<file path="config.mk">
export PLATFORM = asap7
export DESIGN_NAME = up_sequencer
export DESIGN_NICKNAME = d
export VERILOG_FILES = /design/src/rtl/up_seq_pkg.sv /design/src/rtl/up_seq_decode.sv /design/src/rtl/up_sequencer.sv
export SDC_FILE = /design/constraint.sdc
export NUM_CORES = 1
export LEC_CHECK = 0
export BUFFER_PORTS_ARGS = -buffer_cell BUFx2_ASAP7_75t_R
export CAP_MARGIN = 20
export CORE_AREA = 0.8 0.8 4.9 5.1
export CORNER = TC
export CTS_CLUSTER_DIAMETER = 10
export DETAILED_ROUTE_END_ITERATION = 10
export DIE_AREA = 0 0 5.7 5.9
export PLACE_DENSITY = 0.56
export SYNTH_ARGS = -nofsm -noshare
export SYNTH_HDL_FRONTEND = slang
export SYNTH_HIERARCHICAL = 1
export SYNTH_MINIMUM_KEEP_SIZE = 0
export SYNTH_SLANG_ARGS = --single-unit
export TNS_END_PERCENT = 5
</file>
<file path="constraint.sdc">
# times in ps, capacitances in fF
create_clock -name clock -period 290 [get_ports clock]
set_clock_uncertainty 20 [all_clocks]
set_input_delay 87 -clock clock [delete_from_list [all_inputs] [get_ports clock]]
set_output_delay 87 -clock clock [all_outputs]
set_load 0.5 [all_outputs]
</file>
<file path="src/rtl/up_seq_pkg.sv">
// Shared encodings for the micro-sequencer: FSM states, opcode values and ALU selects.
package up_seq_pkg;

    typedef enum logic [1:0] {
        ST_IDLE  = 2'd0,
        ST_FETCH = 2'd1,
        ST_WAIT  = 2'd2,
        ST_EXEC  = 2'd3
    } state_t;

    localparam logic [3:0] OP_JC    = 4'h0;
    localparam logic [3:0] OP_JNC   = 4'h1;
    localparam logic [3:0] OP_CMPI  = 4'h2;
    localparam logic [3:0] OP_CMPM  = 4'h3;
    localparam logic [3:0] OP_LIT   = 4'h4;
    localparam logic [3:0] OP_IN    = 4'h5;
    localparam logic [3:0] OP_LD    = 4'h6;
    localparam logic [3:0] OP_ST    = 4'h7;
    localparam logic [3:0] OP_JZ    = 4'h8;
    localparam logic [3:0] OP_JNZ   = 4'h9;
    localparam logic [3:0] OP_ADDI  = 4'hA;
    localparam logic [3:0] OP_ADDM  = 4'hB;
    localparam logic [3:0] OP_JMP   = 4'hC;
    localparam logic [3:0] OP_OUT   = 4'hD;
    localparam logic [3:0] OP_NANDI = 4'hE;
    localparam logic [3:0] OP_NANDM = 4'hF;

    localparam logic [2:0] ALU_NONE = 3'b000;
    localparam logic [2:0] ALU_CMP  = 3'b001;
    localparam logic [2:0] ALU_PASS = 3'b010;
    localparam logic [2:0] ALU_ADD  = 3'b011;
    localparam logic [2:0] ALU_NAND = 3'b100;

    // Opcodes whose operand comes from RAM (RAM drives the bus).
    function automatic logic is_mem_read(input logic [3:0] op);
        return (op == OP_CMPM) || (op == OP_LD) || (op == OP_ADDM) || (op == OP_NANDM);
    endfunction

    function automatic logic is_mem_op(input logic [3:0] op);
        return is_mem_read(op) || (op == OP_ST);
    endfunction

endpackage

</file>
<file path="src/rtl/up_seq_decode.sv">
// Combinational decode of sequencer state, opcode and flags into datapath control strobes.
module up_seq_decode
    import up_seq_pkg::*;
(
    input  state_t      state,
    input  logic [3:0]  instr,
    input  logic        c_flag,
    input  logic        z_flag,
    output logic        phase,
    output logic        fetch_en,
    output logic        pc_inc,
    output logic        pc_load,
    output logic [2:0]  alu_sel,
    output logic        accu_en,
    output logic        flags_en,
    output logic        ram_oe,
    output logic        ram_we,
    output logic        in_oe,
    output logic        out_en,
    output logic        halted
);

    always_comb begin
        phase    = 1'b0;
        fetch_en = 1'b0;
        pc_inc   = 1'b0;
        pc_load  = 1'b0;
        alu_sel  = ALU_NONE;
        accu_en  = 1'b0;
        flags_en = 1'b0;
        ram_oe   = 1'b0;
        ram_we   = 1'b0;
        in_oe    = 1'b0;
        out_en   = 1'b0;
        halted   = 1'b0;

        case (state)
            ST_IDLE: begin
                halted = 1'b1;
            end
            ST_FETCH: begin
                fetch_en = 1'b1;
                pc_inc   = 1'b1;
            end
            ST_WAIT: begin
                phase  = 1'b1;
                ram_oe = is_mem_read(instr);
            end
            ST_EXEC: begin
                phase  = 1'b1;
                ram_oe = is_mem_read(instr);
                case (instr)
                    OP_JC:    pc_load = c_flag;
                    OP_JNC:   pc_load = ~c_flag;
                    OP_JZ:    pc_load = z_flag;
                    OP_JNZ:   pc_load = ~z_flag;
                    OP_JMP:   pc_load = 1'b1;
                    OP_CMPI, OP_CMPM: begin
                        flags_en = 1'b1;
                        alu_sel  = ALU_CMP;
                    end
                    OP_LIT, OP_LD: begin
                        accu_en = 1'b1;
                        alu_sel = ALU_PASS;
                    end
                    OP_IN: begin
                        accu_en = 1'b1;
                        alu_sel = ALU_PASS;
                        in_oe   = 1'b1;
                    end
                    OP_ADDI, OP_ADDM: begin
                        accu_en  = 1'b1;
                        flags_en = 1'b1;
                        alu_sel  = ALU_ADD;
                    end
                    OP_NANDI, OP_NANDM: begin
                        accu_en  = 1'b1;
                        flags_en = 1'b1;
                        alu_sel  = ALU_NAND;
                    end
                    OP_ST:    ram_we = 1'b1;
                    OP_OUT:   out_en = 1'b1;
                    default:  ;
                endcase
            end
            default: ;
        endcase
    end

endmodule

</file>
<file path="src/rtl/up_sequencer.sv">
// Four-state fetch/execute sequencer; only the state is registered, all strobes are decoded.
// Define UP_SEQ_RAM_WAIT_EN to insert a WAIT cycle for RAM-accessing opcodes.
module up_sequencer
    import up_seq_pkg::*;
(
    input  logic        clock,
    input  logic        reset,
    input  logic        run,
    input  logic [3:0]  instr,
    input  logic        c_flag,
    input  logic        z_flag,
    output logic        phase,
    output logic        fetch_en,
    output logic        pc_inc,
    output logic        pc_load,
    output logic [2:0]  alu_sel,
    output logic        accu_en,
    output logic        flags_en,
    output logic        ram_oe,
    output logic        ram_we,
    output logic        in_oe,
    output logic        out_en,
    output logic        halted
);

    state_t state_q;
    state_t state_d;

    always_comb begin
        state_d = state_q;
        case (state_q)
            ST_IDLE:  state_d = run ? ST_FETCH : ST_IDLE;
            ST_FETCH: begin
`ifdef UP_SEQ_RAM_WAIT_EN
                // The fetch latch is transparent while fetch_en is high, so the
                // incoming opcode is already visible for the wait-state decision.
                state_d = is_mem_op(instr) ? ST_WAIT : ST_EXEC;
`else
                state_d = ST_EXEC;
`endif
            end
            ST_WAIT:  state_d = ST_EXEC;
            ST_EXEC:  state_d = run ? ST_FETCH : ST_IDLE;
            default:  state_d = ST_IDLE;
        endcase
    end

    always_ff @(posedge clock) begin
        if (reset) begin
            state_q <= ST_IDLE;
        end else begin
            state_q <= state_d;
        end
    end

    up_seq_decode u_decode (
        .state    (state_q),
        .instr    (instr),
        .c_flag   (c_flag),
        .z_flag   (z_flag),
        .phase    (phase),
        .fetch_en (fetch_en),
        .pc_inc   (pc_inc),
        .pc_load  (pc_load),
        .alu_sel  (alu_sel),
        .accu_en  (accu_en),
        .flags_en (flags_en),
        .ram_oe   (ram_oe),
        .ram_we   (ram_we),
        .in_oe    (in_oe),
        .out_en   (out_en),
        .halted   (halted)
    );

endmodule

</file>
==> out/results.md, run 1 <==
### Timing
* 36.5 ps — slew at the pin closest to its max-slew limit
* 3200 MHz — maximum operating frequency
* 1.08 — final clock period utilization by the worst path
* -130 ps — Final TNS setup
* 46.5 ps — Hold WS
* -22.8 ps — slack of the critical path
* 0 — max-slew violation count
* 313 ps — final critical delay including setup and external delays
* 8 — Setup Viol. Count Final
* 0.886 — worst slew margin relative to its limit
* 0 — hold violation total from the final report
* true — unrepaired setup endpoints after global routing

### Detailed routing
* 33 µm — WL M2
* 439 — Vias
* 7 µm — M4 WL
* 0.908 µm — mean routed wirelength per cell
* 5 — first-iteration detailed-routing DRC count
* 89 µm — final routed wirelength across all metal layers
* 2 — DRT Pass-1 Iters
* 38 µm — M3 Wirelength
* 4.48 — Via-to-Cell Ratio
* 0 — count of antenna-violating nets left after detailed routing
* M5 — Highest Signal Layer
* 0 — DRC Markers

### Finish
* 94 — fill count
* 2 — max FFs per register
* 0 — diodes inserted
* 98 — Final Instance Count excl. Fillers
* 0.467 — utilization of the core after routing
* state_q — Largest Register
* 79 — layout net count
* state_q: 2 flops — largest registers
* 0.765 — layout cell share with drive strength beyond 1
* 7.65 µm² — Layout Cell Area excl Fill
* 91.6% — area delta synth->final

### Synthesis
* DFFHQNx1_ASAP7_75t_R — cell type with the highest aggregate area in the netlist
* INVx1_ASAP7_75t_R — most frequent cell after synthesis
* 4.00 µm² — synthesized cell area
* 0.146 — post-synth top area share
* 0.146 — post-synthesis sequential area ratio
* 49 — Post-Syn Nets
* DFFHQNx1_ASAP7_75t_R 15%, OA211x2_ASAP7_75t_R 12%, AND3x1_ASAP7_75t_R 11%, OA21x2_ASAP7_75t_R 10%, INVx1_ASAP7_75t_R 9.9% — cells taking the most area after synthesis
* DFFHQNx1_ASAP7_75t_R — most used flip-flop cell after synthesis
* 9 x INVx1_ASAP7_75t_R, 5 x AND3x1_ASAP7_75t_R, 4 x AND2x2_ASAP7_75t_R, 4 x OA211x2_ASAP7_75t_R, 4 x OA21x2_ASAP7_75t_R — leading cell types by count after synthesis
* 40 — synthesized instance count
* 0.0999 µm² — Avg Synthesized Cell Area
* 0 — share of flip-flops with an asynchronous set or reset after synthesis
* 33 — Warnings, synthesis
* 15 — Yosys cell types
* 2 — number of synthesized register bits

### Placed design
* 22 — port bufs
* 95 — total placed cells including tap cells
* 0.529 — final weighted congestion in routability-driven placement
* 78.5 µm — placed wire-length estimate after detailed placement
* 6.77 µm² — placed standard-cell area
* -37.3 ps — pre-CTS setup slack

### Critical path
* 206 ps — Arr. time, crit path
* input pin — type of origin of the critical path
* 8 — crit path max fanout
* 183 ps — required arrival time at the worst endpoint
* output pin — CP endpoint kind
* compound AO/OA/AOI/OAI gates — kind of cell adding the most delay to the critical path
* BUFx12f -> NAND2x2 -> OA211x2 -> OA21x2 -> OA21x2 -> BUFx3 — Cell Chain, Critical Path
* in -> out — kind of critical path
* OA211x2_ASAP7_75t_R — cell at the slowest stage of the critical path
* 33 ps — delay of the slowest critical-path stage
* OA21x2_ASAP7_75t_R — most frequent cell on the critical path
* 2 — Crit path buffers/inverters

### Power
* 1.64 mV — Max IR drop VDD
* 0.0518 mW — overall power of the completed layout
* 7.73 nW — Leakage
* 6770 nW/µm² — pwr/cell area

### Run
* 0 — max cap viols

### Floorplan
* 15 — row cnt
* 0.244 — Initial Util
* 5.90 µm — Die Span Y
* 16.4 µm² — area of the core
* 23 — number of top-level pins
* 33.6 µm² — Total Die Area
* 5.70 µm — width of the chip

### Clock network
* 2 — maximum number of buffers from clock root to sink
* 1 — number of levels in the clock H-tree
* done — TritonCTS clock tree
* 7 ps — Clock Pin Slew Worst Setup and Hold Paths
* BUFx2_ASAP7_75t_R — root buffer selected by CTS
* 33 ps — clock insertion delay at the later pin of the skew report
* 3 — total clock buffers created by CTS
* 2 — CTS sink count

### Global route
* 0.0374 — GRT Resource Usage Total
* 161 µm — global-route wire length before repair
* 467 — number of global-route vias before repair
* 0 — GRT overflow
* 9 — pin count of the biggest net entering global routing

### Hold path
* in -> reg — Tightest Hold Check Type

### Run status
* negative setup slack — violated checks
* finished, violations left — run status

-- routing by layer --
layer  vias up  GRT usage
M5           0     0.0315
M2         204     0.0690
M3          32     0.0621
M7           -          0
M6           0          0
M1         186          -
M4          17     0.0246
-- cell usage in the layout (no fill, tap or decap) --
master                count
BUFx3_ASAP7_75t_R        11
AND3x2_ASAP7_75t_R        1
OA21x2_ASAP7_75t_R        4
XNOR2x1_ASAP7_75t_R       2
AND3x1_ASAP7_75t_R        4
INVx1_ASAP7_75t_R         4
AOI21x1_ASAP7_75t_R       1
DFFHQNx1_ASAP7_75t_R      2
AND4x2_ASAP7_75t_R        1
AND2x4_ASAP7_75t_R        1
BUFx2_ASAP7_75t_R        16
BUFx6f_ASAP7_75t_R        2
AND5x1_ASAP7_75t_R        1
OA211x2_ASAP7_75t_R       4
NAND2x2_ASAP7_75t_R       1
AND3x4_ASAP7_75t_R        1
AND2x2_ASAP7_75t_R        4
BUFx12f_ASAP7_75t_R       1
INVx2_ASAP7_75t_R         5
NOR2x1_ASAP7_75t_R        2
-- kinds of logic after synthesis --
kind of cell,share of synthesized area
AOI/OAI and AO/OA,0.248
xor gates and xnor gates,0.0876
buffers and inverters,0.135
DFF,0.146
and+or+nand+nor,0.383
-- worst register-to-register path: stages (launching register included) --
cell and delay, ps:
DFFHQNx1_ASAP7_75t_R 59, XNOR2x1_ASAP7_75t_R 31, AOI21x1_ASAP7_75t_R 14
-- power breakdown --
group          internal, mW  leakage [nW]  switching, mW
combinational        0.0150          7.07         0.0108
sequential           0.0101         0.456        0.00128
clock                0.0103         0.205        0.00433
-- timing repair --
| item | 4_1_cts | 5_1_grt |
|---|---|---|
| endpoints found under the hold margin | 0 | 0 |
| pin swaps | 5 | 2 |
| setup buffers | 0 | 0 |
| resized for setup | 17 | 7 |
| endpoints found under the setup margin | 12 | 12 |
| hold buffers | 0 | 0 |
-- final timing paths --
check	start	end	slack, ps	depth (start not counted)
setup / recovery	instr[3]	pc_load	-23	6
hold / removal	reset	state_q[0]$_SDFF_PP0_	47	2
setup reg to reg	state_q[1]$_SDFF_PP0_	state_q[0]$_SDFF_PP0_	151	2
hold reg to reg	state_q[1]$_SDFF_PP0_	state_q[0]$_SDFF_PP0_	54	2
-- final cells by class --
cell class	instances	area [µm²]	area share
sequential	2	0.583	0.0762
multi-input combinational	27	3.05	0.398
tap	30	0.875	0.114
clock buffer	3	0.219	0.0286
timing repair buffer	27	2.46	0.322
inverter	9	0.467	0.0610
No activity file was read; power rests on OpenSTA's default activity.
==> inputs of run 2 (changes only) <==
--- a/config.mk
+++ b/config.mk
@@ -7,12 +7,14 @@
 export LEC_CHECK = 0
 export BUFFER_PORTS_ARGS = -buffer_cell BUFx2_ASAP7_75t_R
 export CAP_MARGIN = 20
+export CELL_PAD_IN_SITES_DETAIL_PLACEMENT = 1
+export CELL_PAD_IN_SITES_GLOBAL_PLACEMENT = 1
 export CORE_AREA = 0.8 0.8 4.9 5.1
 export CORNER = TC
 export CTS_CLUSTER_DIAMETER = 10
 export DETAILED_ROUTE_END_ITERATION = 10
 export DIE_AREA = 0 0 5.7 5.9
-export PLACE_DENSITY = 0.56
+export PLACE_DENSITY = 0.74
 export SYNTH_ARGS = -nofsm -noshare
 export SYNTH_HDL_FRONTEND = slang
 export SYNTH_HIERARCHICAL = 1
==> run 2 against run 1 <==
  * The flow still finishes with violations (negative setup slack)
  * Final area rose by 1.7%
  * Critical path depth did not move
  * Flip-flop and latch count did not move
  * Via count rose by 3.4%
  * Final cell count rose by 3.1%
  * Die area did not move
  * Worst setup slack barely moved
  * Combinational power rose by 5%
  * Routed wire length rose by 24%
  * Worst hold slack got worse by 0.15 ps
  * Maximum frequency barely moved
  * Largest cell class unchanged
  * Largest power group unchanged
==> out/results.md, run 2 (synthesized netlist as in run 1, its figures left out) <==
### Run status
* finished, violations left — run status
* negative setup slack — violated checks

### Finish
* 17 x BUFx2_ASAP7_75t_R, 13 x BUFx3_ASAP7_75t_R, 5 x INVx2_ASAP7_75t_R, 5 x AND3x1_ASAP7_75t_R — leading cell types in the layout, fill and taps excluded
* BUFx2_ASAP7_75t_R — leading cell type in the layout, fill and taps excluded
* state_q: 2 flops — largest registers
* 2 — max FFs per register
* 94.9% — area delta synth->final
* 82 — layout net count
* 0 — diodes inserted
* state_q — Largest Register
* 101 — Final Instance Count excl. Fillers
* 0.761 — layout cell share with drive strength beyond 1

### Detailed routing
* 454 — Vias
* 2 — DRT Pass-1 Iters
* 110 µm — final routed wirelength across all metal layers
* 1.09 µm — mean routed wirelength per cell
* 3 — first-iteration detailed-routing DRC count
* 4.50 — Via-to-Cell Ratio
* 51 µm — M3 Wirelength
* 0 — DRC Markers
* 47 µm — WL M2
* 0 — count of antenna-violating nets left after detailed routing
* 3 µm — M4 WL

### Clock network
* 1 — number of levels in the clock H-tree
* BUFx2_ASAP7_75t_R — root buffer selected by CTS
* 0 — post-CTS setup repair buffer count
* 2 — CTS sink count
* 2 — maximum number of buffers from clock root to sink
* 3 — total clock buffers created by CTS
* 33 ps — clock insertion delay at the later pin of the skew report
* 7 ps — Clock Pin Slew Worst Setup and Hold Paths
* done — TritonCTS clock tree

### Floorplan
* 5.70 µm — width of the chip
* 5.90 µm — Die Span Y
* 15 — row cnt
* 33.6 µm² — Total Die Area
* 16.4 µm² — area of the core
* 0.244 — Initial Util
* 23 — number of top-level pins

### Placed design
* 0.494 — final weighted congestion in routability-driven placement
* 98 — total placed cells including tap cells
* 22 — port bufs
* -34.8 ps — pre-CTS setup slack
* 94.8 µm — placed wire-length estimate after detailed placement

### Power
* 7.85 nW — Leakage
* 0.0529 mW — overall power of the completed layout
* 0.317 — Switching Fraction
* 6790 nW/µm² — pwr/cell area
* 0.210 — sequential cell fraction of total power
* 0.0361 mW — Pint
* 1.47 mV — Max IR drop VDD
* 0.0168 mW — net switching component of the power
* 0.511 — Logic pwr share
* 0.279 — Clock power frac

### Critical path
* OA21x2_ASAP7_75t_R — most frequent cell on the critical path
* BUFx12f -> NAND2x2 -> OA211x2 -> OA21x2 -> OA21x2 -> BUFx3 — Cell Chain, Critical Path
* output pin — CP endpoint kind
* 2 — Crit path buffers/inverters
* 206 ps — Arr. time, crit path
* in -> out — kind of critical path
* 183 ps — required arrival time at the worst endpoint
* 34 ps — delay of the slowest critical-path stage
* compound AO/OA/AOI/OAI gates — kind of cell adding the most delay to the critical path
* 139 ps — register-to-register setup slack
* 6 — crit path max fanout
* input pin — type of origin of the critical path
* OA211x2_ASAP7_75t_R — cell at the slowest stage of the critical path

### Global route
* 185 µm — global-route wire length before repair
* 451 — number of global-route vias before repair
* 0.0439 — GRT Resource Usage Total
* 0 — GRT overflow
* 7 — pin count of the biggest net entering global routing

### Timing
* 313 ps — final critical delay including setup and external delays
* true — unrepaired setup endpoints after global routing
* 1.08 — final clock period utilization by the worst path
* 7 — Setup Viol. Count Final
* 46.4 ps — Hold WS
* 3200 MHz — maximum operating frequency
* 0 — hold violation total from the final report
* 36.8 ps — slew at the pin closest to its max-slew limit
* 0.885 — worst slew margin relative to its limit
* -98.8 ps — Final TNS setup
* -22.9 ps — slack of the critical path
* 0 — max-slew violation count

### Hold path
* in -> reg — Tightest Hold Check Type

### Run
* 0 — max cap viols

## run 2: what timing repair did
action | 4_1_cts | 5_1_grt
setup endpoints to repair | 11 | 11
pin swaps | 4 | 4
resized for setup | 15 | 5
hold buffers | 0 | 0
## run 2: worst reg2reg max path, stage by stage (launching register included)
cell and delay [ps]:
DFFHQNx1_ASAP7_75t_R 54, BUFx3_ASAP7_75t_R 25, XNOR2x1_ASAP7_75t_R 23, AOI21x1_ASAP7_75t_R 15
## run 2: final timing paths
path,start,endpoint,depth (start not counted)
setup / recovery,instr[3],pc_load,6
hold / removal,reset,state_q[0]$_SDFF_PP0_,2
setup reg to reg,state_q[1]$_SDFF_PP0_,state_q[0]$_SDFF_PP0_,3
hold reg to reg,state_q[0]$_SDFF_PP0_,state_q[0]$_SDFF_PP0_,2
## run 2: power groups by stage
stage,sequential (mW),clock [mW],combinational [mW]
6_report,0.0111,0.0148,0.0270
5_1_grt,0.0112,0.0156,0.0285
4_1_cts,0.0111,0.0149,0.0262
3_5_place_dp,0.0110,0,0.0245
3_3_place_gp,0.0110,0,0.0243
2_1_floorplan,0.0112,0,0.0129
## run 2: through the flow
stage / instance area [µm²] / util
2_1_floorplan: 3.99 / -
3_3_place_gp: 7.03 / 0.428
3_5_place_dp: 7.03 / 0.428
4_1_cts: 7.67 / 0.468
5_1_grt: 7.79 / 0.475
6_report: 7.79 / 0.475
## run 2: final cells by class
type	instances	area [µm²]
timing repair buffer	30	2.71
sequential	2	0.583
multi-input combinational	27	2.93
clock buffer	3	0.219
fill	135	8.62
inverter	9	0.467
tap	30	0.875
## run 2: routing by layer
| layer | vias up | share of wire | GRT usage |
|---|---|---|---|
| M4 | 17 | 0.027 | 0.0123 |
| M2 | 221 | 0.43 | 0.0883 |
| M1 | 191 | - | - |
| M6 | 0 | 0 | 0 |
| M5 | 0 | 0.073 | 0.0368 |
| M3 | 25 | 0.46 | 0.0799 |
| M7 | - | 0 | 0 |
==> inputs of run 3 (changes only) <==
==> constraint.sdc (replaced) <==
# times in ps, capacitances in fF
create_clock -name clock -period 290 [get_ports clock]
set_clock_uncertainty 20 [all_clocks]
set_input_delay 29 -clock clock [delete_from_list [all_inputs] [get_ports clock]]
set_output_delay 29 -clock clock [all_outputs]
set_load 0.5 [all_outputs]
==> run 3 against run 2 <==
  * Highest routed layer unchanged
  * Clock power about the same
  * Routed wire length shrank 7.3%
  * The flow now finishes without violations
  * Global-route usage fell by 0.31 points
  * Count of clock-buffer cells in the layout did not move
  * Non-clock buffer count shrank 6
  * Critical path depth down 2
  * Critical endpoint is now out_en
  * Die area unchanged
  * Worst setup slack gained 44 ps
  * Combinational power decreased by 24%
  * Sequential share of layout area grew 1.2 points
  * Worst hold slack got worse by 40 ps
==> out/results.md, run 3 (synthesized netlist as in run 1, its figures left out) <==
### Run status
* complete, no violations — run status

### Critical path
* 9 — crit path max fanout
* flip-flop — type of origin of the critical path
* 138 ps — register-to-register setup slack
* 219 ps — Arr. time, crit path
* out_en — destination of the critical timing path
* state_q[0]$_SDFF_PP0_ — Reg2Reg Capture Point
* reg -> out — kind of critical path
* state_q[1]$_SDFF_PP0_ — timing startpoint of the critical path
* state_q[1]$_SDFF_PP0_ — Reg2Reg Launch Point
* 3 — Worst Reg-to-Reg Cells
* output pin — CP endpoint kind
* 241 ps — required arrival time at the worst endpoint

### Detailed routing
* 0 — first-iteration detailed-routing DRC count
* 0 — DRC Markers
* 1 — DRT Pass-1 Iters
* 441 — Vias
* 102 µm — final routed wirelength across all metal layers
* 4.64 — Via-to-Cell Ratio
* 1.07 µm — mean routed wirelength per cell
* 0 — count of antenna-violating nets left after detailed routing

### Finish
* state_q: 2 flops — largest registers
* 67.5% — area delta synth->final
* 0 — diodes inserted
* state_q — Largest Register
* BUFx2_ASAP7_75t_R — leading cell type in the layout, fill and taps excluded
* 132 — fill count
* 2 — max FFs per register
* 76 — layout net count
* 0.646 — layout cell share with drive strength beyond 1
* 27 x BUFx2_ASAP7_75t_R, 9 x INVx1_ASAP7_75t_R, 5 x AND3x1_ASAP7_75t_R — leading cell types in the layout, fill and taps excluded

### Global route
* 489 — number of global-route vias before repair
* 0.0409 — GRT Resource Usage Total
* 175 µm — global-route wire length before repair
* 0 — GRT overflow
* 10 — pin count of the biggest net entering global routing

### Timing
* 0 ps — Final TNS setup
* 21.6 ps — slack of the critical path
* 57.6 ps — slew at the pin closest to its max-slew limit
* 0 — Setup Viol. Count Final
* 0.926 — final clock period utilization by the worst path
* 0 — max-slew violation count
* false — unrepaired setup endpoints after global routing
* 3730 MHz — maximum operating frequency
* 0 — hold violation total from the final report
* 0.820 — worst slew margin relative to its limit
* 268 ps — final critical delay including setup and external delays

### Placed design
* 0.500 — final weighted congestion in routability-driven placement
* 88.4 µm — placed wire-length estimate after detailed placement
* 54.5 ps — pre-CTS setup slack
* 22 — port bufs

### Clock network
* 0 — post-CTS setup repair buffer count
* 33 ps — clock insertion delay at the later pin of the skew report
* 3 — total clock buffers created by CTS
* 1 — number of levels in the clock H-tree
* done — TritonCTS clock tree
* 0 — number of gates resized after cts
* 7 ps — Clock Pin Slew Worst Setup and Hold Paths
* BUFx2_ASAP7_75t_R — root buffer selected by CTS
* 2 — maximum number of buffers from clock root to sink
* 2 — CTS sink count

### Run
* 0 — max cap viols

### Floorplan
* 16.4 µm² — area of the core
* 23 — number of top-level pins
* 5.90 µm — Die Span Y
* 0.244 — Initial Util
* 15 — row cnt
* 33.6 µm² — Total Die Area
* 5.70 µm — width of the chip

### Hold path
* in -> reg — Tightest Hold Check Type

### Power
* 0.0462 mW — overall power of the completed layout
* 6900 nW/µm² — pwr/cell area
* 5.98 nW — Leakage
* 1.12 mV — Max IR drop VDD

## run 3: worst min-delay path by stage
stage | slack (ps) | startpoint | depth (start not counted) | end
floorplan | 4 | reset | 1 | state_q[0]$_SDFF_PP0_
global placement | 23 | reset | 2 | state_q[0]$_SDFF_PP0_
detailed placement | 23 | reset | 2 | state_q[0]$_SDFF_PP0_
CTS | 6 | reset | 3 | state_q[1]$_SDFF_PP0_
global route | 7 | reset | 3 | state_q[1]$_SDFF_PP0_
finish | 7 | reset | 3 | state_q[1]$_SDFF_PP0_
## run 3: per-layer routing
metal	part of all wire	routed length [µm]	global-route usage
M6	0	0	0
M4	0.078	8	0.0222
M7	0	0	0
M2	0.34	35	0.0690
M3	0.47	48	0.0809
M5	0.088	9	0.0302
## run 3: area by class of cell
class                   count  area [µm²]  share of cell area
flip-flops and latches      2       0.583              0.0871
well taps                  30       0.875               0.131
multi-input cells          27        2.87               0.429
clock buffers               3       0.219              0.0327
repair buffers             24        1.75               0.261
inverters                   9       0.394              0.0588
## run 3: repair_timing
action | 4_1_cts | 5_1_grt
endpoints found under the hold margin | 2 | 0
setup endpoints to repair | 0 | 0
hold buffers | 2 | 0
## run 3: where the power goes
group	total, mW	switching [mW]	internal [mW]
Combinational	0.0204	0.00978	0.0106
Sequential	0.0111	0.00103	0.0101
Clock	0.0147	0.00442	0.0103
Total	0.0462	0.0152	0.0310
## run 3: critical path, cell delays in order (launching register included)
cell and delay, ps:
DFFHQNx1_ASAP7_75t_R 56, INVx1_ASAP7_75t_R 37, AND3x1_ASAP7_75t_R 39, AND4x2_ASAP7_75t_R 36, BUFx2_ASAP7_75t_R 18
## run 3: through the flow
step           area, µm²  cells   util  hold slack, ps
2_1_floorplan       3.99     40      -            3.71
3_3_place_gp        6.33     90  0.386            23.0
3_5_place_dp        6.33     90  0.386            23.3
4_1_cts             6.69     95  0.408            6.39
5_1_grt             6.69     95  0.408            7.13
6_report            6.69     95  0.408            6.82
